==> config.mk <==
export PLATFORM = ihp-sg13g2
export DESIGN_NAME = keystream_ctrl_flat
export DESIGN_NICKNAME = d
export VERILOG_FILES = /design/src/rtl/lfsr_pkg.sv /design/src/rtl/keystream_ctrl_if.sv /design/src/rtl/lfsr64_step.sv /design/src/rtl/keystream_ctrl.sv /design/src/flat_wrapper.sv
export SDC_FILE = /design/constraint.sdc
export NUM_CORES = 1
export LEC_CHECK = 0
export BUFFER_PORTS_ARGS = -buffer_cell sg13g2_buf_4
export CORE_MARGIN = 22
export CORE_UTILIZATION = 40
export CTS_CLUSTER_SIZE = 5
export DETAILED_ROUTE_END_ITERATION = 6
export MAX_ROUTING_LAYER = Metal4
export PLACE_DENSITY_LB_ADDON = 0.3
export SKIP_CTS_REPAIR_TIMING = 1
export SYNTH_ARGS = -nofsm -noshare
export SYNTH_HDL_FRONTEND = slang
export SYNTH_SLANG_ARGS = --single-unit
==> constraint.sdc <==
create_clock -name i_clk -period 1.8 [get_ports i_clk]
set_clock_uncertainty 0.2 [all_clocks]
set_input_delay 0.18 -clock i_clk [delete_from_list [all_inputs] [get_ports i_clk]]
set_output_delay 0.18 -clock i_clk [all_outputs]
set_load 0.01 [all_outputs]
==> src/rtl/lfsr_pkg.sv <==
// Shared definitions for the 64-bit Fibonacci LFSR keystream generator and its controller.
package lfsr_pkg;

  localparam int unsigned LFSR_W = 64;

  // Feedback taps (bit positions XORed into the new MSB).
  localparam int unsigned TAP0 = 63;
  localparam int unsigned TAP1 = 3;
  localparam int unsigned TAP2 = 2;
  localparam int unsigned TAP3 = 0;

  typedef enum logic [1:0] {
    StIdle,
    StWarmup,
    StRun
  } ks_state_e;

  // One LFSR step: feedback enters at the MSB, everything shifts toward bit 0.
  function automatic logic [LFSR_W-1:0] lfsr_next(input logic [LFSR_W-1:0] s);
    logic fb;
    fb = s[TAP0] ^ s[TAP1] ^ s[TAP2] ^ s[TAP3];
    return {fb, s[LFSR_W-1:1]};
  endfunction

endpackage

==> src/rtl/keystream_ctrl_if.sv <==
// Seed, enable and keystream handshake bundle; directions are named from the controller's side.
interface keystream_ctrl_if #(
  parameter int unsigned WORD_W = 8,
  parameter int unsigned CNT_W  = 32
);
  logic              i_seed_valid;
  logic [63:0]       i_seed;
  logic              o_seed_ready;
  logic              o_seed_err;
  logic              i_en;
  logic              o_ks_valid;
  logic [WORD_W-1:0] o_ks_data;
  logic              i_ks_ready;
  logic              o_busy;
  logic [CNT_W-1:0]  o_word_cnt;
  logic [63:0]       o_lfsr;

  modport slave (
    input  i_seed_valid, i_seed, i_en, i_ks_ready,
    output o_seed_ready, o_seed_err, o_ks_valid, o_ks_data, o_busy, o_word_cnt, o_lfsr
  );

  modport master (
    output i_seed_valid, i_seed, i_en, i_ks_ready,
    input  o_seed_ready, o_seed_err, o_ks_valid, o_ks_data, o_busy, o_word_cnt, o_lfsr
  );
endinterface

==> src/rtl/lfsr64_step.sv <==
// Combinational single step of the 64-bit keystream LFSR; output bit is s[0] before the shift.
module lfsr64_step
  import lfsr_pkg::*;
(
  input  logic [LFSR_W-1:0] s_i,
  output logic [LFSR_W-1:0] s_next_o,
  output logic              ks_bit_o
);

  assign s_next_o = lfsr_next(s_i);
  assign ks_bit_o = s_i[0];

endmodule

==> src/rtl/keystream_ctrl.sv <==
// Keystream sequencer: seed load with zero-seed rejection, warm-up discard, then serial-to-word
// packing onto a valid/ready stream with backpressure.
module keystream_ctrl
  import lfsr_pkg::*;
#(
  parameter int unsigned WORD_W = 8,
  parameter int unsigned WARMUP = 128,
  parameter int unsigned CNT_W  = 32
) (
  input logic              i_clk,
  input logic              i_reset,
  keystream_ctrl_if.slave  bus
);

  localparam int unsigned IdxW = (WORD_W > 1) ? $clog2(WORD_W) : 1;
  localparam logic [IdxW-1:0] IdxLast = IdxW'(WORD_W - 1);

  ks_state_e         state_q, state_d;
  logic [LFSR_W-1:0] lfsr_q, lfsr_d;
  logic [31:0]       warm_q, warm_d;
  logic [IdxW-1:0]   idx_q, idx_d;
  logic [WORD_W-1:0] pack_q, pack_d;
  logic [WORD_W-1:0] data_q, data_d;
  logic              valid_q, valid_d;
  logic [CNT_W-1:0]  cnt_q, cnt_d;
  logic              err_q, err_d;

  logic [LFSR_W-1:0] lfsr_step;
  logic              ks_bit;
  logic [WORD_W-1:0] word;
  logic              out_fire;
  logic              stall;

  lfsr64_step u_step (
    .s_i      (lfsr_q),
    .s_next_o (lfsr_step),
    .ks_bit_o (ks_bit)
  );

  // Next-state: warm-up/pack progress, output handshake, then seed load which overrides all.
  always_comb begin
    state_d  = state_q;
    lfsr_d   = lfsr_q;
    warm_d   = warm_q;
    idx_d    = idx_q;
    pack_d   = pack_q;
    data_d   = data_q;
    valid_d  = valid_q;
    cnt_d    = cnt_q;
    err_d    = 1'b0;
    word     = pack_q;
    out_fire = valid_q && bus.i_ks_ready;
    // Only the word-completing capture has to wait for the output register to drain.
    stall    = (idx_q == IdxLast) && valid_q && !bus.i_ks_ready;

    if (out_fire) begin
      cnt_d   = cnt_q + CNT_W'(1);
      valid_d = 1'b0;
    end

    unique case (state_q)
      StWarmup: begin
        if (bus.i_en) begin
          lfsr_d = lfsr_step;
          warm_d = warm_q + 32'd1;
          if (warm_q + 32'd1 == WARMUP) state_d = StRun;
        end
      end
      StRun: begin
        if (bus.i_en && !stall) begin
          lfsr_d      = lfsr_step;
          word[idx_q] = ks_bit;
          pack_d      = word;
          if (idx_q == IdxLast) begin
            data_d  = word;
            valid_d = 1'b1;
            idx_d   = '0;
          end else begin
            idx_d = idx_q + IdxW'(1);
          end
        end
      end
      default: ;
    endcase

    if (bus.i_seed_valid) begin
      if (bus.i_seed == '0) begin
        err_d = 1'b1;
      end else begin
        lfsr_d  = bus.i_seed;
        warm_d  = '0;
        idx_d   = '0;
        valid_d = 1'b0;
        cnt_d   = '0;
        state_d = (WARMUP == 0) ? StRun : StWarmup;
      end
    end
  end

  // State registers with synchronous reset.
  always_ff @(posedge i_clk) begin
    if (i_reset) begin
      state_q <= StIdle;
      lfsr_q  <= '0;
      warm_q  <= '0;
      idx_q   <= '0;
      pack_q  <= '0;
      data_q  <= '0;
      valid_q <= 1'b0;
      cnt_q   <= '0;
      err_q   <= 1'b0;
    end else begin
      state_q <= state_d;
      lfsr_q  <= lfsr_d;
      warm_q  <= warm_d;
      idx_q   <= idx_d;
      pack_q  <= pack_d;
      data_q  <= data_d;
      valid_q <= valid_d;
      cnt_q   <= cnt_d;
      err_q   <= err_d;
    end
  end

  assign bus.o_seed_ready = 1'b1;
  assign bus.o_seed_err   = err_q;
  assign bus.o_ks_valid   = valid_q;
  assign bus.o_ks_data    = data_q;
  assign bus.o_busy       = (state_q != StIdle);
  assign bus.o_word_cnt   = cnt_q;
  assign bus.o_lfsr       = lfsr_q;

endmodule

==> src/flat_wrapper.sv <==
// flat-port wrapper written by rule: the top's interface ports become plain ports
module keystream_ctrl_flat import lfsr_pkg::*;
#(
  parameter int unsigned WORD_W = 8,
  parameter int unsigned WARMUP = 128,
  parameter int unsigned CNT_W  = 32
)
  (i_clk, i_reset, bus_i_seed_valid, bus_i_seed, bus_i_en, bus_i_ks_ready, bus_o_seed_ready, bus_o_seed_err, bus_o_ks_valid, bus_o_ks_data, bus_o_busy, bus_o_word_cnt, bus_o_lfsr);
  keystream_ctrl_if #(.WORD_W(WORD_W), .CNT_W(CNT_W)) bus_i ();
  input logic i_clk;
  input logic i_reset;
  input wire logic [$bits(bus_i.i_seed_valid)-1:0] bus_i_seed_valid;
  input wire logic [$bits(bus_i.i_seed)-1:0] bus_i_seed;
  input wire logic [$bits(bus_i.i_en)-1:0] bus_i_en;
  input wire logic [$bits(bus_i.i_ks_ready)-1:0] bus_i_ks_ready;
  output wire logic [$bits(bus_i.o_seed_ready)-1:0] bus_o_seed_ready;
  output wire logic [$bits(bus_i.o_seed_err)-1:0] bus_o_seed_err;
  output wire logic [$bits(bus_i.o_ks_valid)-1:0] bus_o_ks_valid;
  output wire logic [$bits(bus_i.o_ks_data)-1:0] bus_o_ks_data;
  output wire logic [$bits(bus_i.o_busy)-1:0] bus_o_busy;
  output wire logic [$bits(bus_i.o_word_cnt)-1:0] bus_o_word_cnt;
  output wire logic [$bits(bus_i.o_lfsr)-1:0] bus_o_lfsr;
  assign bus_i.i_seed_valid = bus_i_seed_valid;
  assign bus_i.i_seed = bus_i_seed;
  assign bus_i.i_en = bus_i_en;
  assign bus_i.i_ks_ready = bus_i_ks_ready;
  assign bus_o_seed_ready = bus_i.o_seed_ready;
  assign bus_o_seed_err = bus_i.o_seed_err;
  assign bus_o_ks_valid = bus_i.o_ks_valid;
  assign bus_o_ks_data = bus_i.o_ks_data;
  assign bus_o_busy = bus_i.o_busy;
  assign bus_o_word_cnt = bus_i.o_word_cnt;
  assign bus_o_lfsr = bus_i.o_lfsr;
  keystream_ctrl #(.WORD_W(WORD_W), .WARMUP(WARMUP), .CNT_W(CNT_W)) u_core (.i_clk(i_clk), .i_reset(i_reset), .bus(bus_i));
endmodule
; Yosys cells after proc, flatten, opt, wreduce, memory -nomap -nowiden
; Cells that the tools add are included.
[word_totals]
reg_bits = 151
inputBits = 69
out_inout_bits = 108
word_cells = 66
[classes]
addsub = 3
n_lt_le_gt_ge = 2
eq_ne = 4
mux = 32
bitwise = 4
n_reduce_logical = 12
[ops]
columns = op, n
row1 = two-way mux 64 bit, 4
row2 = two-way mux 32 bit, 7
row3 = case mux 64 bit (2 select lines), 1
row4 = adder 32 x 1 -> 32 bit (second input constant), 2
row5 = zero test 64 bit, 1
row6 = equality test 32 x 8 -> 1 bit (second input constant), 1
row7 = two-way mux 3 bit, 5
row8 = two-way mux 2 bit, 5
row9 = bitwise mux 8 bit, 1
row10 = two-way mux 1 bit, 8
row11 = logical AND 1 bit, 5
row12 = < comparator 3 x 4 -> 1 bit (second input constant), 1
row13 = adder 3 x 1 -> 3 bit (second input constant), 1
row14 = demux 1 bit (select 3 bit), 1
row15 = equality test 3 bit (second input constant), 1
row16 = >= comparator 3 x 1 -> 1 bit (second input constant), 1
row17 = AND reduction 3 bit, 1
row18 = bitwise XOR 1 bit, 3
row19 = equality test 2 x 1 -> 1 bit (second input constant), 1
row20 = equality test 2 bit (second input constant), 1
row21 = zero test 1 bit, 2
row22 = AND reduction 2 bit, 1
row23 = nonzero test 2 bit, 1
row24 = OR reduction 2 bit, 1
row25 = NOT 1 bit, 1

; Depth between registers and ports, before layout
; Gate-level depths: netlist (run 1).
[logic_depth]
depth_word = 9
ltp_mapped = 8
mapped_depth_nobuf = 5

; Hierarchy
; From an unflattened synthesis (run 1), not the netlist that was laid out.
[unflattened]
hier_cells = 828
area_unflattened_um2 = 14667.6
[by_module_without_submodules]
columns = mod, instances, cells_per_inst, area_each_um2, seq_area_each_um2
row1 = keystream_ctrl, 1, 761, 14159.6, 7348.3
row2 = lfsr64_step, 1, 67, 508.0, 0.0

; Worst setup path after synthesis (run 1)
; No wires, ideal clock.
[synth_path]
path_kind = reg-to-reg
from = reg u_core.warm_q[3]
to = reg u_core.warm_q[28]
setup_ns = 0.122
arrival_ns = 1.101
required_ns = 1.478
slack_ns = 0.376
path_stages_with_launch = 9
path_buffers = 3
period_less_slack_ns = 1.424
cell_sequence = dfrbpq_1 -> nand4_1 -> buf_4 -> or4_1 -> or2_1 -> buf_4 -> buf_8 -> or3_1 -> a21oi_1
[synth_via]
elab_chain_len = 5
[synth_lines]
columns = item, line_no
row1 = from (decl), keystream_ctrl.sv:20  ; logic [31:0] warm_q, warm_d;
row2 = from (signal assigned), keystream_ctrl.sv:115  ; warm_q <= warm_d;
row3 = adder 32 x 1 -> 32 bit (*), keystream_ctrl.sv:65  ; warm_d = warm_q + 32'd1;
row4 = two-way mux 32 bit (*), keystream_ctrl.sv:63  ; if (bus.i_en) begin
row5 = two-way mux 32 bit (*), keystream_ctrl.sv:61  ; unique case (state_q)
row6 = two-way mux 32 bit, keystream_ctrl.sv:87  ; if (bus.i_seed == '0) begin
row7 = two-way mux 32 bit (*), keystream_ctrl.sv:86  ; if (bus.i_seed_valid) begin
; Every way passes the cells marked *; elsewhere a longest branch is shown, timed or not.
; A chain may end at the register's enable or synchronous reset.

; Worst setup path after layout (run 1)
[layout_path]
from = in bus_i_seed[63]
to = reg u_core.lfsr_q[13] (netlist: u_core.bus.o_lfsr[13])
[layout_via]
elab_chain_len = 3
[layout_lines]
columns = item, line_no
row1 = from (decl), flat_wrapper.sv:13  ; input wire logic [$bits(bus_i.i_seed)-1:0] bus_i_seed;
row2 = zero test 64 bit, keystream_ctrl.sv:87
row3 = two-way mux 64 bit, keystream_ctrl.sv:87
row4 = two-way mux 64 bit, keystream_ctrl.sv:86
row5 = to (signal assigned), keystream_ctrl.sv:114  ; lfsr_q <= lfsr_d;
row6 = to (decl), keystream_ctrl.sv:19  ; logic [LFSR_W-1:0] lfsr_q, lfsr_d;
; Every way passes these cells.

==> results of run 1 <==
## cells by family after synthesis
| family | synth area share [%] |
|---|---|
| buffers and inverters | 7.40 |
| muxes | 9.03 |
| and+or+nand+nor | 20.9 |
| AOI/OAI and AO/OA | 5.74 |
| other | 0.0502 |
| xor gates and xnor gates | 6.12 |
| DFF | 50.8 |
## metrics by stage
stage / cells / setup WS [ns] / hold slack, ns
floorplan: 981 / 0.376 / 0.0387
global placement: 1193 / -0.0108 / 0.0901
detailed placement: 1193 / -0.0416 / 0.0886
CTS: 1252 / 0.0847 / -0.249
global route: 1321 / -0.00674 / 0.0223
finish: 1321 / 0.0510 / 0.0446
## layout make-up
| type | count | area [sq um] |
|---|---|---|
| Clock buffer | 49 | 1500 |
| Clock inverter | 10 | 54.4 |
| Fill cell | 1873 | 14900 |
| Inverter | 72 | 392 |
| Multi-Input combinational cell | 557 | 6050 |
| Sequential cell | 150 | 7350 |
| Tie cell | 151 | 1100 |
| Timing Repair Buffer | 332 | 4530 |
## how the worst min path moves through the flow
stage | to | slack (ns) | cells after the start
4_1_cts | u_core.bus.o_lfsr[44] | -0.25 | 3
6_report | u_core.bus.o_lfsr[63] | 0.04 | 5
3_5_place_dp | u_core.bus.o_ks_data[6] | 0.09 | 2
2_1_floorplan | u_core.bus.o_ks_data[0] | 0.04 | 1
5_1_grt | u_core.bus.o_lfsr[63] | 0.02 | 5
3_3_place_gp | u_core.bus.o_ks_data[6] | 0.09 | 2
## state kept, by name, indices dropped and copies added (netlist names)
name                   count
u_core.bus.o_lfsr         64
u_core.bus.o_word_cnt     32
u_core.warm_q             32
u_core.bus.o_ks_data       8
u_core.pack_q              7
u_core.idx_q               3
u_core.state_q             2
u_core.bus.o_ks_valid      1
u_core.bus.o_seed_err      1
## report_power, final
| group | switching (mW) | internal (mW) |
|---|---|---|
| Clock | 1.15 | 2.65 |
| Sequential | 0.0346 | 4.62 |
| Combinational | 0.288 | 0.371 |
## metal layers
metal	global-route usage, %	vias up	wire (microns)
Metal1	-	3735	-
Metal2	19.4	3029	17700
Metal3	11.4	106	12900
Metal4	0.0963	0	784
Metal5	-	-	0
## worst max-delay path, stage by stage
cell and delay [ns]:
dlygate4sd3_1 0.36, buf_4 0.09, nor4_2 0.14, nand4_1 0.25, nor4_2 0.21, o21ai_1 0.14
buf_2 0.15, buf_2 0.14, o21ai_1 0.12
## layout by cell type, fill, tap and decap left out
cell / n
and3_1: 8
nor2_1: 80
mux2_1: 72
nand3b_1: 2
nand2_1: 94
nand4_1: 26
nor3_1: 16
or2_1: 6
a221oi_1: 1
or3_1: 6
inv_1: 82
nor4_2: 9
nor2b_1: 7
buf_16: 16
nand2_2: 1
nand2b_1: 4
a21oi_1: 12
buf_4: 189
xor2_1: 44
buf_8: 40
and4_1: 4
and2_1: 18
dfrbpq_1: 150
nor3_2: 4
xnor2_1: 17
dlygate4sd3_1: 68
o21ai_1: 78
buf_2: 12
tiehi: 151
nand3_1: 25
or4_1: 3
buf_1: 56
nor4_1: 20
==> impl_metrics.toml, run 1 <==
[run_status]
outcome = "finished with violations"
violations = "max-fanout violations"

[placed_design]
hpwl_mm = 24.9
postPlaceCellArea_sq_mm = 0.0183
port-buffer-count = 175
globalplace.congestion = 0.657

[sta]
drv_slew = 0
fanout_violations = 1
setup_viol = 0
slew_headroom_pct = 85.4
max_freq_mhz = 572
tns_ns = 0
finalHoldViolations = 0
worst_pin_slew_ns = 0.366
fin_crit_sh_pct = 97.2
fin_crit_ns = 1.75

[critical_path]
crit_end = "u_core.bus.o_lfsr[13]"
crit_fanout = 7
start_kind = "input pin"
r2r-end = "u_core.bus.o_lfsr[19]"
crit_path_start = "bus_i_seed[63]"
cp.required_ns = 1.83
r2r_start = "u_core.state_q[0]"
crit_type = "in2reg"
end_kind = "flop"
r2r_cells = 8
crit_arrival_ns = 1.78
r2r_slack_ns = 0.18

[clock_tree]
cts_sinks = 150
root_buffer = "buf_8"
clk_pin_slew_ns = 0.03
cts_tree = "built"
htree_levels = 5
numCtsBuffers = 49
clockBufferDepth = 3
worstSkewPairLatency_ns = 0.37

[yosys]
ys_top_cells_by_count = "dfrbpq_1, nand2_1, nor2_1"
synth.most_common_cell = "dfrbpq_1"
synth_area_per_cell_sq_um = 17.4
synth_area_sq_mm = 0.0145
syn-instance-count = 831
synth.top_cell.area_share_pct = 50.8
yosys_warnings = 1
ys_seq_area_share_pct = 50.8
postSynth.topFlopCell = "dfrbpq_1"
synth_area_leaders = "dfrbpq_1, mux2_1, o21ai_1"
yosysTopAreaCell = "dfrbpq_1"
yosys.cell_types.count = 31
synth.ff_latch_count = 150

[global_routing]
grtUsageTotal_pct = 10.4
antenna_found_initial = 0
grt_pass1_wl_mm = 47.4
globalRouteOverflowTotal = 0
grt_max_degree = 17
grt_pass1_vias = 7074

[layout]
fin_area_sq_mm = 0.0210
drive_above_1_share_pct = 20.5
fin_nets = 1382
area_delta_synth_final_pct = 45.0
fin_util_pct = 58.4
n_antenna_cell = 0

[hold_path]
min-delay-start = "bus_i_seed[23]"
hp-class = "in2reg"

[power_and_ir_drop]
power_density_mw_per_mm2 = 435
power.leakage_nw = 1100
power_mw = 9.12
ir_drop_mv = 6.58

[route]
wl_per_cell_microns = 23.8
ant_nets = 0
drc = 0
vias_per_cell = 5.20
first_iter_violations = 353
routed_wl_mm = 31.5
dr.pass1.iters = 4
vias = 6870

[die]
die_area_sq_mm = 0.0548
core.rowCount = 50
ios = 177
initial_core_util_pct = 40.3
tap_cells = 0
core_area_sq_mm = 0.0359
fp.dieW_microns = 234
die_y_microns = 234

[flow_run]
cap_violations = 0
Power figures use the tool's default switching activity.
==> run 2: changes to the inputs <==
Settings changed: BUFFER_PORTS_ARGS -buffer_cell sg13g2_buf_4 to unset, DONT_BUFFER_PORTS set to 1.
==> run 2 against run 1 <==
Net effect:
- the flow finishes with violations (negative hold slack, max-fanout violations)
- die area stayed put
- clock-buffer cell count stayed put
- global-route usage is 0.45 points lower
- sequential share of layout area is 4.8 points higher
- fmax is 0.64% lower
- clock power hardly changed
- sequential power is 0.9% higher
- register-to-register slack worse by 0.07 ns
- routed wire length is 3.2% lower
- total power is 1.8% lower
- final cell count is 13% lower
- design area is 12% lower
- critical endpoint is now u_core.bus.o_lfsr[63]
- largest power group unchanged
==> impl_metrics.toml, run 2 (synthesis gave the netlist of run 1 again) <==
[route]
first_iter_violations = 284
drt-metal2-wl_mm = 16.7
vias = 6387
drc = 0
wl_metal4_mm = 1.01
wl_metal3_mm = 12.8
ant_nets = 0
routed_wl_mm = 30.5
dr.pass1.iters = 4
vias_per_cell = 5.58
wl_per_cell_microns = 26.6

[global_routing]
grt_pass1_wl_mm = 44.9
grt_pass1_vias = 6392
grt_max_degree = 17
antenna_found_initial = 0
grtUsageTotal_pct = 9.96
globalRouteOverflowTotal = 0

[sta]
fin_crit_sh_pct = 97.8
fanout_violations = 2
fin_crit_ns = 1.76
drv_slew = 0
worst_pin_slew_ns = 0.323
timing.hold.ws_ns = -0.0128
slew_headroom_pct = 87.1
setup_viol = 0
max_freq_mhz = 568
finalHoldViolations = 5

[layout]
fin_area_sq_mm = 0.0184
largest_reg_flops = 64
final_common_cell = "tiehi"
area_delta_synth_final_pct = 27.5
seqCellArea_sq_mm = 0.00735
n_fill_cell = 1988
multi_input_area_sq_mm = 0.00605
final_cell_mix = "tiehi, dfrbpq_1, nand2_1"
fin_util_pct = 51.3
fin_nets = 1206
drive_above_1_share_pct = 7.95
n_antenna_cell = 0

[clock_tree]
cts_sinks = 150
clk_pin_slew_ns = 0.03
worstSkewPairLatency_ns = 0.37
htree_levels = 5
root_buffer = "buf_8"
clockBufferDepth = 3
cts_tree = "built"
numCtsBuffers = 49

[placed_design]
postPlaceCellArea_sq_mm = 0.0157
hpwl_mm = 23.6
port-buffer-count = 0
globalplace.congestion = 0.648

[power_and_ir_drop]
power_mw = 8.95
power_density_mw_per_mm2 = 486
power.leakage_nw = 1210
ir_drop_mv = 6.46

[die]
die_y_microns = 234
tap_cells = 0
core_area_sq_mm = 0.0359
fp.dieW_microns = 234
ios = 177
initial_core_util_pct = 40.3
core.rowCount = 50
die_area_sq_mm = 0.0548

[critical_path]
crit_type = "in2reg"
crit_path_start = "bus_i_seed[8]"
path_cells = "dlygate4sd3_1, nor4_2, nand4_1, or4_1, a221oi_1, dlygate4sd3_1"
end_kind = "flop"
cp.required_ns = 1.85
crit_top_cell = "dlygate4sd3_1"
r2r_start = "u_core.state_q[0]"
crit_fanout = 2
critPathBufInv = 2
crit_arrival_ns = 1.81
slowest_stage = "dlygate4sd3_1"
start_kind = "input pin"
max_stage_delay_ns = 0.40
r2r_slack_ns = 0.11
critical_path.top_delay_family = "buffers and inverters"

[hold_path]
min-delay-start = "bus_i_en"
hp-class = "in2reg"

[flow_run]
cap_violations = 0

[run_status]
violations = "negative hold slack, max-fanout violations"
outcome = "finished with violations"
run 2: cell count changes in the layout (fill, tap and decap cells not counted):
cell / delta
buf_8: +2
buf_4: -181
dlygate4sd3_1: +2
buf_1: +2
buf_2: -1
run 2: worst register-to-register path, delay by kind of cell (launching register included):
kind            cells  stage delay [ns]
xor+xnor            1             0.12
simple gates        3             0.35
buf+inv             2             0.53
flops               1             0.21
compound gates      1             0.17
run 2: area by class of cell:
class	count	area share, %
Multi-Input combinational cell	557	32.8
Sequential cell	150	39.9
Timing Repair Buffer	156	10.8
Inverter	72	2.13
Clock buffer	49	8.16
Tie cell	151	5.94
Clock inverter	10	0.295
run 2: path summary, 6_finish.rpt:
kind | to | cells after the start
worst max-delay path | u_core.bus.o_lfsr[63] | 6
worst min-delay path | u_core.warm_q[26] | 5
worst max register to register | u_core.bus.o_lfsr[63] | 7
worst min register to register | u_core.bus.o_ks_data[6] | 2
run 2: stage by stage:
stage / setup slack (ns) / setup TNS [ns] / hold WS [ns] / instances
2_1_floorplan: 0.376 / 0 / 0.0387 / 981
3_3_place_gp: -0.0469 / -1.89 / 0.0394 / 1016
3_5_place_dp: -0.0629 / -2.33 / 0.0428 / 1016
4_1_cts: 0.0882 / 0 / -0.369 / 1075
5_1_grt: -0.0108 / -0.0134 / 0.0106 / 1145
6_report: 0.0397 / 0 / -0.0128 / 1145
run 2: routing by layer:
metal	global-route usage [%]	vias to the layer above	share of wire, %
Metal3	10.9	112	42
Metal2	18.5	2901	55
Metal1	-	3374	-
Metal5	-	-	0
Metal4	0.185	0	3.3
run 2: where the power goes:
part	internal (mW)	switching, mW
clock	2.65	1.18
sequential	4.62	0.0731
combinational	0.222	0.209
total	7.49	1.46
==> run 3: changes to the inputs <==
==> constraint.sdc (replaced) <==
create_clock -name i_clk -period 1.8 [get_ports i_clk]
set_clock_uncertainty 0.2 [all_clocks]
set_input_delay 0.09 -clock i_clk [delete_from_list [all_inputs] [get_ports i_clk]]
set_output_delay 0.09 -clock i_clk [all_outputs]
set_load 0.01 [all_outputs]
==> run 3 against run 2 <==
Net effect:
- the run ends with max-fanout violations unresolved
- sequential share of layout area decreased by 0.57 points
- via count grew 2.1%
- global-route usage decreased by 0.12 points
- critical path depth grew 3
- final cell count grew 1.7%
- critical path type unchanged
- largest cell class unchanged
- largest power group unchanged
- highest routed layer unchanged
==> impl_metrics.toml, run 3 (synthesis gave the netlist of run 1 again) <==
[run_status]
outcome = "finished with violations"
violations = "max-fanout violations"

[critical_path]
crit_arrival_ns = 1.75
r2r_cells = 6
start_kind = "input pin"
cp.required_ns = 1.83
end_kind = "flop"
crit_type = "in2reg"
crit_fanout = 8

[sta]
fin_crit_sh_pct = 95.6
slew_headroom_pct = 80.3
fanout_violations = 2
fin_crit_ns = 1.72
drv_slew = 0
setup_slack_ns = 0.0799
max_freq_mhz = 581
timing.hold.ws_ns = 0.0245
finalHoldViolations = 0
setup_viol = 0
worst_pin_slew_ns = 0.495

[power_and_ir_drop]
clkPwrFrac_pct = 42.5
ir_drop_mv = 14.1
power_density_mw_per_mm2 = 479
power.leakage_nw = 1200
p_comb_share_pct = 5.2
power.internal_mw = 7.51
power.switching_mw = 1.46
p_seq_share_pct = 52.4
p_sw_share_pct = 16.3
power_mw = 8.97

[die]
core_area_sq_mm = 0.0359
core.rowCount = 50
fp.dieW_microns = 234
ios = 177
tap_cells = 0
die_y_microns = 234
die_area_sq_mm = 0.0548
initial_core_util_pct = 40.3

[global_routing]
grt_max_degree = 17
globalRouteOverflowTotal = 0
grt_pass1_vias = 6359
grtUsageTotal_pct = 9.84
antenna_found_initial = 0
grt_pass1_wl_mm = 44.4

[route]
routed_wl_mm = 31.3
vias = 6523
topRoutingLayerUsed = "Metal4"
dr.pass1.iters = 4
wl_metal3_mm = 12.9
vias_per_cell = 5.60
ant_nets = 0
wl_metal4_mm = 1.28
drt-metal2-wl_mm = 17.1
wl_per_cell_microns = 26.8
drc = 0
first_iter_violations = 303

[clock_tree]
numCtsBuffers = 49
worstSkewPairLatency_ns = 0.37
clockBufferDepth = 3
htree_levels = 5
root_buffer = "buf_8"
clk_pin_slew_ns = 0.03
cts_sinks = 150
cts_tree = "built"

[layout]
largest_reg_flops = 64
fin_nets = 1226
fin_util_pct = 52.1
final_cell_mix = "tiehi, dfrbpq_1, nand2_1"
final_common_cell = "tiehi"
n_antenna_cell = 0
n_fill_cell = 1972
stdcell_count = 1165
area_delta_synth_final_pct = 29.3
drive_above_1_share_pct = 7.73

[placed_design]
dp_slack_ns = 0.0729
hpwl_mm = 23.7
globalplace.congestion = 0.662
port-buffer-count = 0
place_inst = 1019

[hold_path]
holdPathStages = 3
hp-class = "in2reg"

[flow_run]
cap_violations = 0
-- run 3: metrics by stage --
step           TNS (ns)  instance area, sq um
6_report              0                 18700
5_1_grt         -0.0262                 18700
4_1_cts               0                 17300
3_5_place_dp          0                 15700
3_3_place_gp          0                 15700
2_1_floorplan         0                 15600
-- run 3: final timing paths --
path	start	endpoint	slack [ns]
max	bus_i_seed[63]	u_core.bus.o_lfsr[17]	0.08
max reg2reg	u_core.idx_q[2]	u_core.bus.o_lfsr[17]	0.15
min	bus_i_seed[22]	u_core.bus.o_lfsr[22]	0.02
min reg2reg	u_core.pack_q[6]	u_core.bus.o_ks_data[6]	0.10
-- run 3: final cells by class --
type	instances	area, sq um	area share [%]
clock inverter	10	54.4	0.291
inverter	72	392	2.10
timing repair buffer	176	2270	12.1
clock buffer	49	1500	8.04
tie	151	1100	5.86
sequential	150	7350	39.3
multi-input combinational	557	6040	32.3
-- run 3: worst max-delay path: stages --
cell           delay, ns
dlygate4sd3_1       0.44
nor4_2              0.17
nand4_1             0.26
nor4_2              0.21
o21ai_1             0.12
buf_4               0.14
buf_1               0.10
buf_4               0.10
o21ai_1             0.12
-- run 3: power by group through the flow --
stage | logic (mW) | clock network, mW | registers [mW]
2_1_floorplan | 0.269 | 0 | 4.70
4_1_cts | 0.321 | 3.87 | 4.70
6_report | 0.465 | 3.81 | 4.70
3_5_place_dp | 0.319 | 0 | 4.74
3_3_place_gp | 0.317 | 0 | 4.74
5_1_grt | 0.510 | 4.01 | 4.70
-- run 3: metal layers --
metal / global-route usage [%] / up-vias
Metal1: - / 3422
Metal2: 17.9 / 2951
Metal3: 11.1 / 150
Metal4: 0.257 / 0
Metal5: - / -
